--- config.mk ---
export PLATFORM = ihp-sg13g2
export DESIGN_NAME = serial_mag_cmp
export DESIGN_NICKNAME = d
export VERILOG_FILES = /design/src/rtl/serial_mag_cmp.sv
export SDC_FILE = /design/constraint.sdc
export NUM_CORES = 1
export LEC_CHECK = 0
export ABC_AREA = 1
export BUFFER_PORTS_ARGS = -buffer_cell sg13g2_buf_2
export CAP_MARGIN = 40
export CORE_ASPECT_RATIO = 1.75
export CORE_MARGIN = 25
export CORE_UTILIZATION = 25
export CTS_CLUSTER_DIAMETER = 60
export DETAILED_ROUTE_END_ITERATION = 8
export REMOVE_ABC_BUFFERS = 1
export SLEW_MARGIN = 20
export SYNTH_ARGS = -nofsm -noshare
export SYNTH_HDL_FRONTEND = slang
export SYNTH_SLANG_ARGS = --single-unit
--- constraint.sdc ---
create_clock -name clk -period 1.1 [get_ports clk]
set_input_delay 0.33 -clock clk [delete_from_list [all_inputs] [get_ports clk]]
set_output_delay 0.33 -clock clk [all_outputs]
set_load 0.01 [all_outputs]
--- src/rtl/serial_mag_cmp.sv ---
// ---------------------------------------------------------------------------
// serial_mag_cmp
//   Multi-cycle magnitude comparator for two WIDTH-bit unsigned operands.
//   The operands are captured on start. They are then walked MSB-first, one
//   2-bit slice per clock. The most significant unequal slice decides the
//   result. With EARLY_EXIT=1 the walk stops at the first unequal slice.
//   With EARLY_EXIT=0 all slices are always scanned.
//
// Parameters
//   WIDTH       operand width, even and >= 2 (NSLICE = WIDTH/2)
//   EARLY_EXIT  1: finish at first unequal slice, 0: fixed-latency full scan
//
// Ports
//   clk    in   system clock, rising edge
//   reset  in   synchronous active-high reset
//   start  in   request, sampled only while busy=0
//   a, b   in   operands, captured in the cycle start is accepted
//   busy   out  high in RUN and DONE
//   done   out  one-cycle pulse, results valid from this cycle
//   gt     out  a > b
//   eq     out  a == b
//   lt     out  a < b
// ---------------------------------------------------------------------------
module serial_mag_cmp #(
  parameter int WIDTH      = 8,
  parameter bit EARLY_EXIT = 1'b1
) (
  input  logic             clk,
  input  logic             reset,
  input  logic             start,
  input  logic [WIDTH-1:0] a,
  input  logic [WIDTH-1:0] b,
  output logic             busy,
  output logic             done,
  output logic             gt,
  output logic             eq,
  output logic             lt
);

  localparam int NSLICE = WIDTH / 2;
  localparam int IDX_W  = (NSLICE > 1) ? $clog2(NSLICE) : 1;

  localparam logic [1:0] S_IDLE = 2'd0;
  localparam logic [1:0] S_RUN  = 2'd1;
  localparam logic [1:0] S_DONE = 2'd2;

  logic [1:0]       state_q, state_d;
  logic [IDX_W-1:0] idx_q, idx_d;
  logic [WIDTH-1:0] a_q, a_d, b_q, b_d;
  logic             diff_q, diff_d;   // an unequal slice has been seen
  logic             gti_q, gti_d;     // that first unequal slice had a > b
  logic             gt_q, gt_d, eq_q, eq_d, lt_q, lt_d;

  logic [1:0]       sa, sb;
  logic             slice_ne;

  // The current slice pair, selected by the walking index.
  assign sa       = a_q[{idx_q, 1'b0} +: 2];
  assign sb       = b_q[{idx_q, 1'b0} +: 2];
  assign slice_ne = (sa != sb);

  always_comb begin
    // NOTE: every variable gets a default before the case statement. Without
    // it, a path that leaves one unassigned would infer a latch.
    state_d = state_q;
    idx_d   = idx_q;
    a_d     = a_q;
    b_d     = b_q;
    diff_d  = diff_q;
    gti_d   = gti_q;
    gt_d    = gt_q;
    eq_d    = eq_q;
    lt_d    = lt_q;

    case (state_q)
      S_IDLE: begin
        if (start) begin
          state_d = S_RUN;
          a_d     = a;
          b_d     = b;
          idx_d   = IDX_W'(NSLICE - 1);
          diff_d  = 1'b0;
          gti_d   = 1'b0;
          gt_d    = 1'b0;
          eq_d    = 1'b0;
          lt_d    = 1'b0;
        end
      end

      S_RUN: begin
        // Only the first unequal slice is recorded. Later slices cannot
        // override it, even during a full scan.
        if (slice_ne && !diff_q) begin
          diff_d = 1'b1;
          gti_d  = (sa > sb);
        end
        if ((EARLY_EXIT && slice_ne) || (idx_q == '0)) begin
          state_d = S_DONE;
          // Results are loaded on entry to DONE so that they are valid
          // together with the done pulse.
          gt_d    = diff_d & gti_d;
          lt_d    = diff_d & ~gti_d;
          eq_d    = ~diff_d;
        end else begin
          idx_d   = idx_q - IDX_W'(1);
        end
      end

      S_DONE:  state_d = S_IDLE;

      default: state_d = S_IDLE;
    endcase
  end

  // NOTE: sequential state uses non-blocking assignments only. This keeps
  // every flop sampling the pre-edge values regardless of statement order.
  always_ff @(posedge clk) begin
    if (reset) begin
      state_q <= S_IDLE;
      idx_q   <= '0;
      diff_q  <= 1'b0;
      gti_q   <= 1'b0;
      gt_q    <= 1'b0;
      eq_q    <= 1'b0;
      lt_q    <= 1'b0;
    end else begin
      state_q <= state_d;
      idx_q   <= idx_d;
      diff_q  <= diff_d;
      gti_q   <= gti_d;
      gt_q    <= gt_d;
      eq_q    <= eq_d;
      lt_q    <= lt_d;
    end
  end

  // NOTE: the operand registers are deliberately left out of reset. They are
  // always loaded before they are read, so a reset would only add fan-out.
  always_ff @(posedge clk) begin
    a_q <= a_d;
    b_q <= b_d;
  end

  assign busy = (state_q != S_IDLE);
  assign done = (state_q == S_DONE);
  assign gt   = gt_q;
  assign eq   = eq_q;
  assign lt   = lt_q;

endmodule

==> results of run 1 <==
## sequential cells by signal (all words and copies together), names as in the netlist
name     count
a_q          8
b_q          8
idx_q        2
state_q      2
diff_q       1
eq           1
gt           1
gti_q        1
lt           1
## cells in the final DEF, fill, tap and decap left out, drive strengths merged, types with 5 or more instances in the layout
| cell | synthesis | routed |
|---|---|---|
| tiehi | 1 | 25 |
| mux2 | 16 | 16 |
| nand2 | 45 | 45 |
| nor2 | 8 | 8 |
| nor2b | 9 | 9 |
| inv | 10 | 13 |
| nand3 | 11 | 11 |
| dfrbpq | 25 | 25 |
| o21ai | 5 | 5 |
| buf | 3 | 48 |
| a21oi | 8 | 8 |
## routing by layer
layer	global-route usage	vias up	part of all wire
Metal2	0.07053	417	0.59
Metal3	0.03847	16	0.39
Metal1	-	612	-
Metal4	0.0006392	0	0.023
Metal5	0	-	0
## final timing paths
check / start / endpoint / slack [ps] / depth (start not counted)
hold / removal: reset / gt / 270 / 2
setup reg to reg: idx_q[0] / lt / -50 / 11
setup / recovery: idx_q[0] / lt / -50 / 11
hold reg to reg: eq / eq / 300 / 2
## cell type report
cell class | count | area [µm²] | area share
clock buffer | 5 | 72.58 | 0.02288
clock inverter | 3 | 16.33 | 0.005149
inverter | 10 | 67.13 | 0.02117
multi-input combinational | 107 | 1159 | 0.3656
sequential | 25 | 1228 | 0.3873
tie | 25 | 181.4 | 0.05721
timing repair buffer | 43 | 446.3 | 0.1407
## through the flow
| step | std cells | hold slack, ps |
|---|---|---|
| floorplan | 167 | 282.4 |
| global placement | 208 | 289.9 |
| detailed placement | 208 | 291.1 |
| CTS | 217 | 270.6 |
| global route | 218 | 258.6 |
| finish | 218 | 273.9 |
## cells by family (layout without fill, tap and decap cells)
kind of cell           after synthesis  after routing  synth area share
AND/OR/NAND/NOR                     77             77            0.2703
flip-flops                          25             25            0.5083
multiplexers                        16             16            0.1205
AO/OA/AOI/OAI                       13             13           0.04895
buffers and inverters               13             61           0.04292
other                                1             25          0.003012
XOR/XNOR                             1              1          0.006024
## power by group through the flow
stage	registers, mW	logic, mW	clock network, mW
2_1_floorplan	1.44	0.307	0
5_1_grt	1.45	0.583	0.437
6_report	1.44	0.530	0.379
3_5_place_dp	1.45	0.460	0
4_1_cts	1.44	0.476	0.394
3_3_place_gp	1.45	0.454	0
## what timing repair did
item / in CTS / in global routing
setup buffers: 2 / 1
gates resized for setup: 8 / 23
pin swaps: 3 / 12
endpoints found under the setup margin: 9 / 9
==> impl_metrics.py, run 1 <==
metrics = {
    "logic_synthesis": {
        "ys_seq_area_frac": 0.5083,
        "netlist_area_mm2": 0.002410,
        "synth_common_cells": "nand2_1, dfrbpq_1, mux2_1",
        "syn_area_per_cell_um2": 16.50,
        "synth_most_common_cell": "nand2_1",
        "synth_top_flop_cell": "dfrbpq_1",
        "synthDistinctLibCells": 20,
        "netlist_instances": 146,
        "synthDominantCellAreaShare": 0.5083,
        "yosys_warnings": 1,
        "ys_top_cells_by_area": "dfrbpq_1, mux2_1, nand2_1",
        "yosysTopAreaCell": "dfrbpq_1",
        "ys_ff_latch": 25,
    },
    "setup_path": {
        "worstPathRequired_ps": 1170,
        "crit_path_frequent_cell": "nand2_2",
        "critical_path_arrival_ps": 1220,
        "crit_path_top_delay_cell": "dfrbpq_2",
        "path_buf_inv": 2,
        "max_stage_delay_ps": 230,
        "critPathKind": "reg -> reg",
        "critPathTopFamily": "simple AND/OR/NAND/NOR gates",
        "startpoint_type": "register",
        "path_cells": "buf_8, nand2_1, nand3_1, nand2_2, nand2_1, nand2_2, nand3b_1, buf_4, nor2b_2, nand2_2, a21oi_1",
        "cp_max_fo": 4,
        "cp-end-kind": "register",
    },
    "finish": {
        "final_nets": 236,
        "syn_to_final_growth_pct": 31.63,
        "fillers": 612,
        "final_area_mm2": 0.003172,
        "drive_gt1_frac": 0.3394,
        "utilization": 0.3462,
        "antenna_cells": 0,
    },
    "outcome": {
        "status": "finished with violations",
        "failed_checks": "setup timing",
    },
    "floorplan": {
        "core_area_mm2": 0.009161,
        "die_h_um": 179.9,
        "start_util": 0.2630,
        "well_tap_count": 0,
        "fp.dieArea_mm2": 0.02234,
        "die_w_um": 124.2,
        "fp-row-count": 33,
        "io_pins": 24,
    },
    "route": {
        "wl_per_cell_um": 19.07,
        "wirelength_mm": 4.157,
        "drt-metal2-wl_mm": 2.454,
        "vias": 1045,
        "first_pass_iters": 5,
        "routed-wl-metal3_mm": 1.605,
        "drt.antenna.violating_nets": 0,
        "avgViaCountPerCell": 4.794,
        "drtIter0Drc": 25,
        "wl_metal4_um": 97,
        "post-route-drc-count": 0,
    },
    "cts": {
        "cts_buffers": 5,
        "htreeDepth": 2,
        "tritoncts": "built",
        "cts.sinks": 25,
        "clk_pin_slew_ps": 50,
        "cts_hold_buf": 0,
        "root_buffer": "buf_4",
        "clk_latency_ps": 200,
        "clock_path_buffers": 2,
    },
    "global_route": {
        "antenna_found_initial": 0,
        "grt_pass1_wl_mm": 6.177,
        "track_usage": 0.02631,
        "overflow": 0,
        "grt_max_degree": 9,
        "grt_pass1_vias": 1007,
    },
    "pwr": {
        "pwr-share-comb": 0.226,
        "power.total_mw": 2.349,
        "internal_power_mw": 1.836,
        "p_switching_mw": 0.5132,
        "p_leak_nw": 387.5,
        "switching_share": 0.2185,
        "sequentialPowerShare": 0.613,
        "ir_drop_mv": 6.370,
        "power.share.clock": 0.162,
        "powerDensity_mw_per_mm2": 740.7,
    },
    "place": {
        "port_buffers": 23,
        "gp_congestion": 0.4761,
        "dp_hpwl_mm": 3.326,
        "dpl_worst_slack_ps": -104.9,
        "dpl_cell_area_mm2": 0.002930,
    },
    "sta": {
        "finalClockSkew_ps": 5.680,
        "drv_slew": 0,
        "drv_fanout": 0,
        "setup_slack_ps": -47.17,
        "rsz0062_at_grt": "true",
        "hold_violations": 0,
        "relSlewSlack": 0.9199,
        "setup_viol": 6,
        "tightest_slew_ps": 200.7,
        "post-route-period-util": 1.043,
        "fmax_ghz": 0.8717,
        "fin_crit_ps": 1147,
        "tns_ps": -213.8,
    },
    "hold_path": {
        "holdCritPathClass": "in -> reg",
    },
    "job": {
        "drv_cap": 0,
    },
}
Note: power is estimated with default switching activity, not from simulation.
==> run 2, diff against run 1 <==
CELL_PAD_IN_SITES_DETAIL_PLACEMENT = 1   (was unset)
CELL_PAD_IN_SITES_GLOBAL_PLACEMENT = 2   (was unset)
PLACE_DENSITY_LB_ADDON = 0.1   (was unset)
==> run 2 against run 1 <==
Compared with the run above:
- the run still ends with setup timing unresolved
- via count up 1.2%
- utilization is 0.26 points lower
- critical path depth increased by 2
- critical endpoint unchanged
- routed wire length up 17%
- sequential share of layout area grew 0.29 points
- register-to-register slack got worse by 40 ps
- largest power group unchanged
==> impl_metrics.py, run 2 (synthesized netlist as in run 1, its figures left out) <==
metrics = {
    "floorplan": {
        "well_tap_count": 0,
        "io_pins": 24,
        "start_util": 0.2630,
        "die_w_um": 124.2,
        "core_area_mm2": 0.009161,
        "fp-row-count": 33,
        "die_h_um": 179.9,
        "fp.dieArea_mm2": 0.02234,
    },
    "finish": {
        "final_nets": 241,
        "antenna_cells": 0,
        "reg.largest.list": "a_q (8), b_q (8)",
        "ff_latch_area_mm2": 0.001228,
        "multi_input_area_mm2": 0.001127,
        "fillers": 685,
        "stdcell_count": 223,
        "layout_commonest_cell": "buf_2",
        "syn_to_final_growth_pct": 30.65,
        "final_cell_mix": "buf_2, nand2_1, tiehi, dfrbpq_1, nand2_2",
        "drive_gt1_frac": 0.3004,
    },
    "sta": {
        "tns_ps": -413.0,
        "setup_slack_ps": -85.84,
        "drv_slew": 0,
        "drv_fanout": 0,
        "setup_viol": 8,
        "finalClockSkew_ps": 4.108,
        "tightest_slew_ps": 151.6,
        "rsz0062_at_grt": "true",
        "post-route-period-util": 1.078,
        "hold_violations": 0,
        "fmax_ghz": 0.8433,
        "relSlewSlack": 0.9395,
        "fin_crit_ps": 1186,
        "whs_ps": 285.4,
    },
    "global_route": {
        "track_usage": 0.03168,
        "grt_pass1_vias": 1146,
        "grt_max_degree": 9,
        "overflow": 0,
        "grt_pass1_wl_mm": 7.639,
        "antenna_found_initial": 0,
    },
    "place": {
        "gp_congestion": 0.4894,
        "port_buffers": 23,
        "placed_cells": 209,
        "dp_hpwl_mm": 3.984,
    },
    "route": {
        "drtIter0Drc": 51,
        "drt.antenna.violating_nets": 0,
        "first_pass_iters": 4,
        "wl_per_cell_um": 21.82,
        "avgViaCountPerCell": 4.744,
        "wirelength_mm": 4.866,
        "post-route-drc-count": 0,
        "vias": 1058,
    },
    "setup_path": {
        "startpoint": "idx_q[0]",
        "critPathTopFamily": "simple AND/OR/NAND/NOR gates",
        "path_cells": "buf_8, nand2_2, nand2_1, nor2b_1, nor2_2, nand2_2, nand2_2, buf_2, nand2_1, nand2_1, a21oi_2, nand2_1, a21oi_1",
        "crit_path_top_delay_cell": "dfrbpq_2",
        "path_buf_inv": 2,
        "crit_path_frequent_cell": "nand2_1",
        "cp_max_fo": 5,
        "critical_path_arrival_ps": 1260,
        "worstPathRequired_ps": 1170,
        "r2r_start": "idx_q[0]",
        "max_stage_delay_ps": 220,
        "startpoint_type": "register",
        "cp-end-kind": "register",
        "critPathKind": "reg -> reg",
    },
    "pwr": {
        "power.total_mw": 2.355,
        "powerDensity_mw_per_mm2": 748.2,
        "p_leak_nw": 369.9,
        "ir_drop_mv": 4.964,
    },
    "outcome": {
        "failed_checks": "setup timing",
        "status": "finished with violations",
    },
    "cts": {
        "cts.sinks": 25,
        "htreeDepth": 2,
        "clock_path_buffers": 2,
        "root_buffer": "buf_4",
        "clk_latency_ps": 190,
        "clk_pin_slew_ps": 50,
        "tritoncts": "built",
        "cts_buffers": 5,
    },
    "hold_path": {
        "holdCritPathClass": "in -> reg",
        "min_from": "reset",
    },
    "job": {
        "drv_cap": 0,
    },
}
-- run 2: final timing paths --
path / endpoint / slack, ps / depth (start not counted)
min: eq / 290 / 2
min reg2reg: eq / 310 / 2
max: lt / -90 / 13
max reg2reg: lt / -90 / 13
-- run 2: per-stage QoR --
stage               worst slack, ps    util  area (µm²)
floorplan                    -153.1       -        2538
global placement             -99.65  0.3181        2914
finish                       -85.84  0.3436        3148
CTS                          -94.20  0.3349        3068
global route                 -180.6  0.3436        3148
detailed placement           -159.3  0.3181        2914
-- run 2: report_power, final --
part	total [mW]	switching, mW	internal, mW
Combinational	0.533	0.259	0.274
Clock	0.383	0.206	0.176
Sequential	1.44	0.0603	1.38
Total	2.36	0.525	1.83
-- run 2: final cells by class --
type	count	share of cell area
clock buffer	5	0.02305
clock inverter	3	0.005187
inverter	10	0.02075
multi-input combinational	107	0.3579
sequential	25	0.3902
tie	25	0.05764
timing repair buffer	48	0.1452
-- run 2: worst reg2reg max path: cells and delay by family, from the launching register on --
| kind | cells | stage delay (ps) |
|---|---|---|
| and+or+nand+nor | 9 | 510 |
| buffers and inverters | 2 | 190 |
| DFF | 1 | 220 |
| AOI/OAI and AO/OA | 2 | 150 |
-- run 2: what timing repair did --
| item | 4_1_cts | 5_1_grt |
|---|---|---|
| setup endpoints to repair | 8 | 8 |
| hold endpoints to repair | 0 | 0 |
| setup buffers | 2 | 4 |
| pin swaps | 0 | 4 |
| gates resized for setup | 12 | 13 |
| hold buffers | 0 | 0 |
-- run 2: metal layers --
layer / global-route usage / vias to the layer above / wire [µm]
Metal4: 0 / 0 / 30
Metal2: 0.09184 / 430 / 3121
Metal1: - / 622 / -
Metal5: 0 / - / 0
Metal3: 0.04178 / 6 / 1714
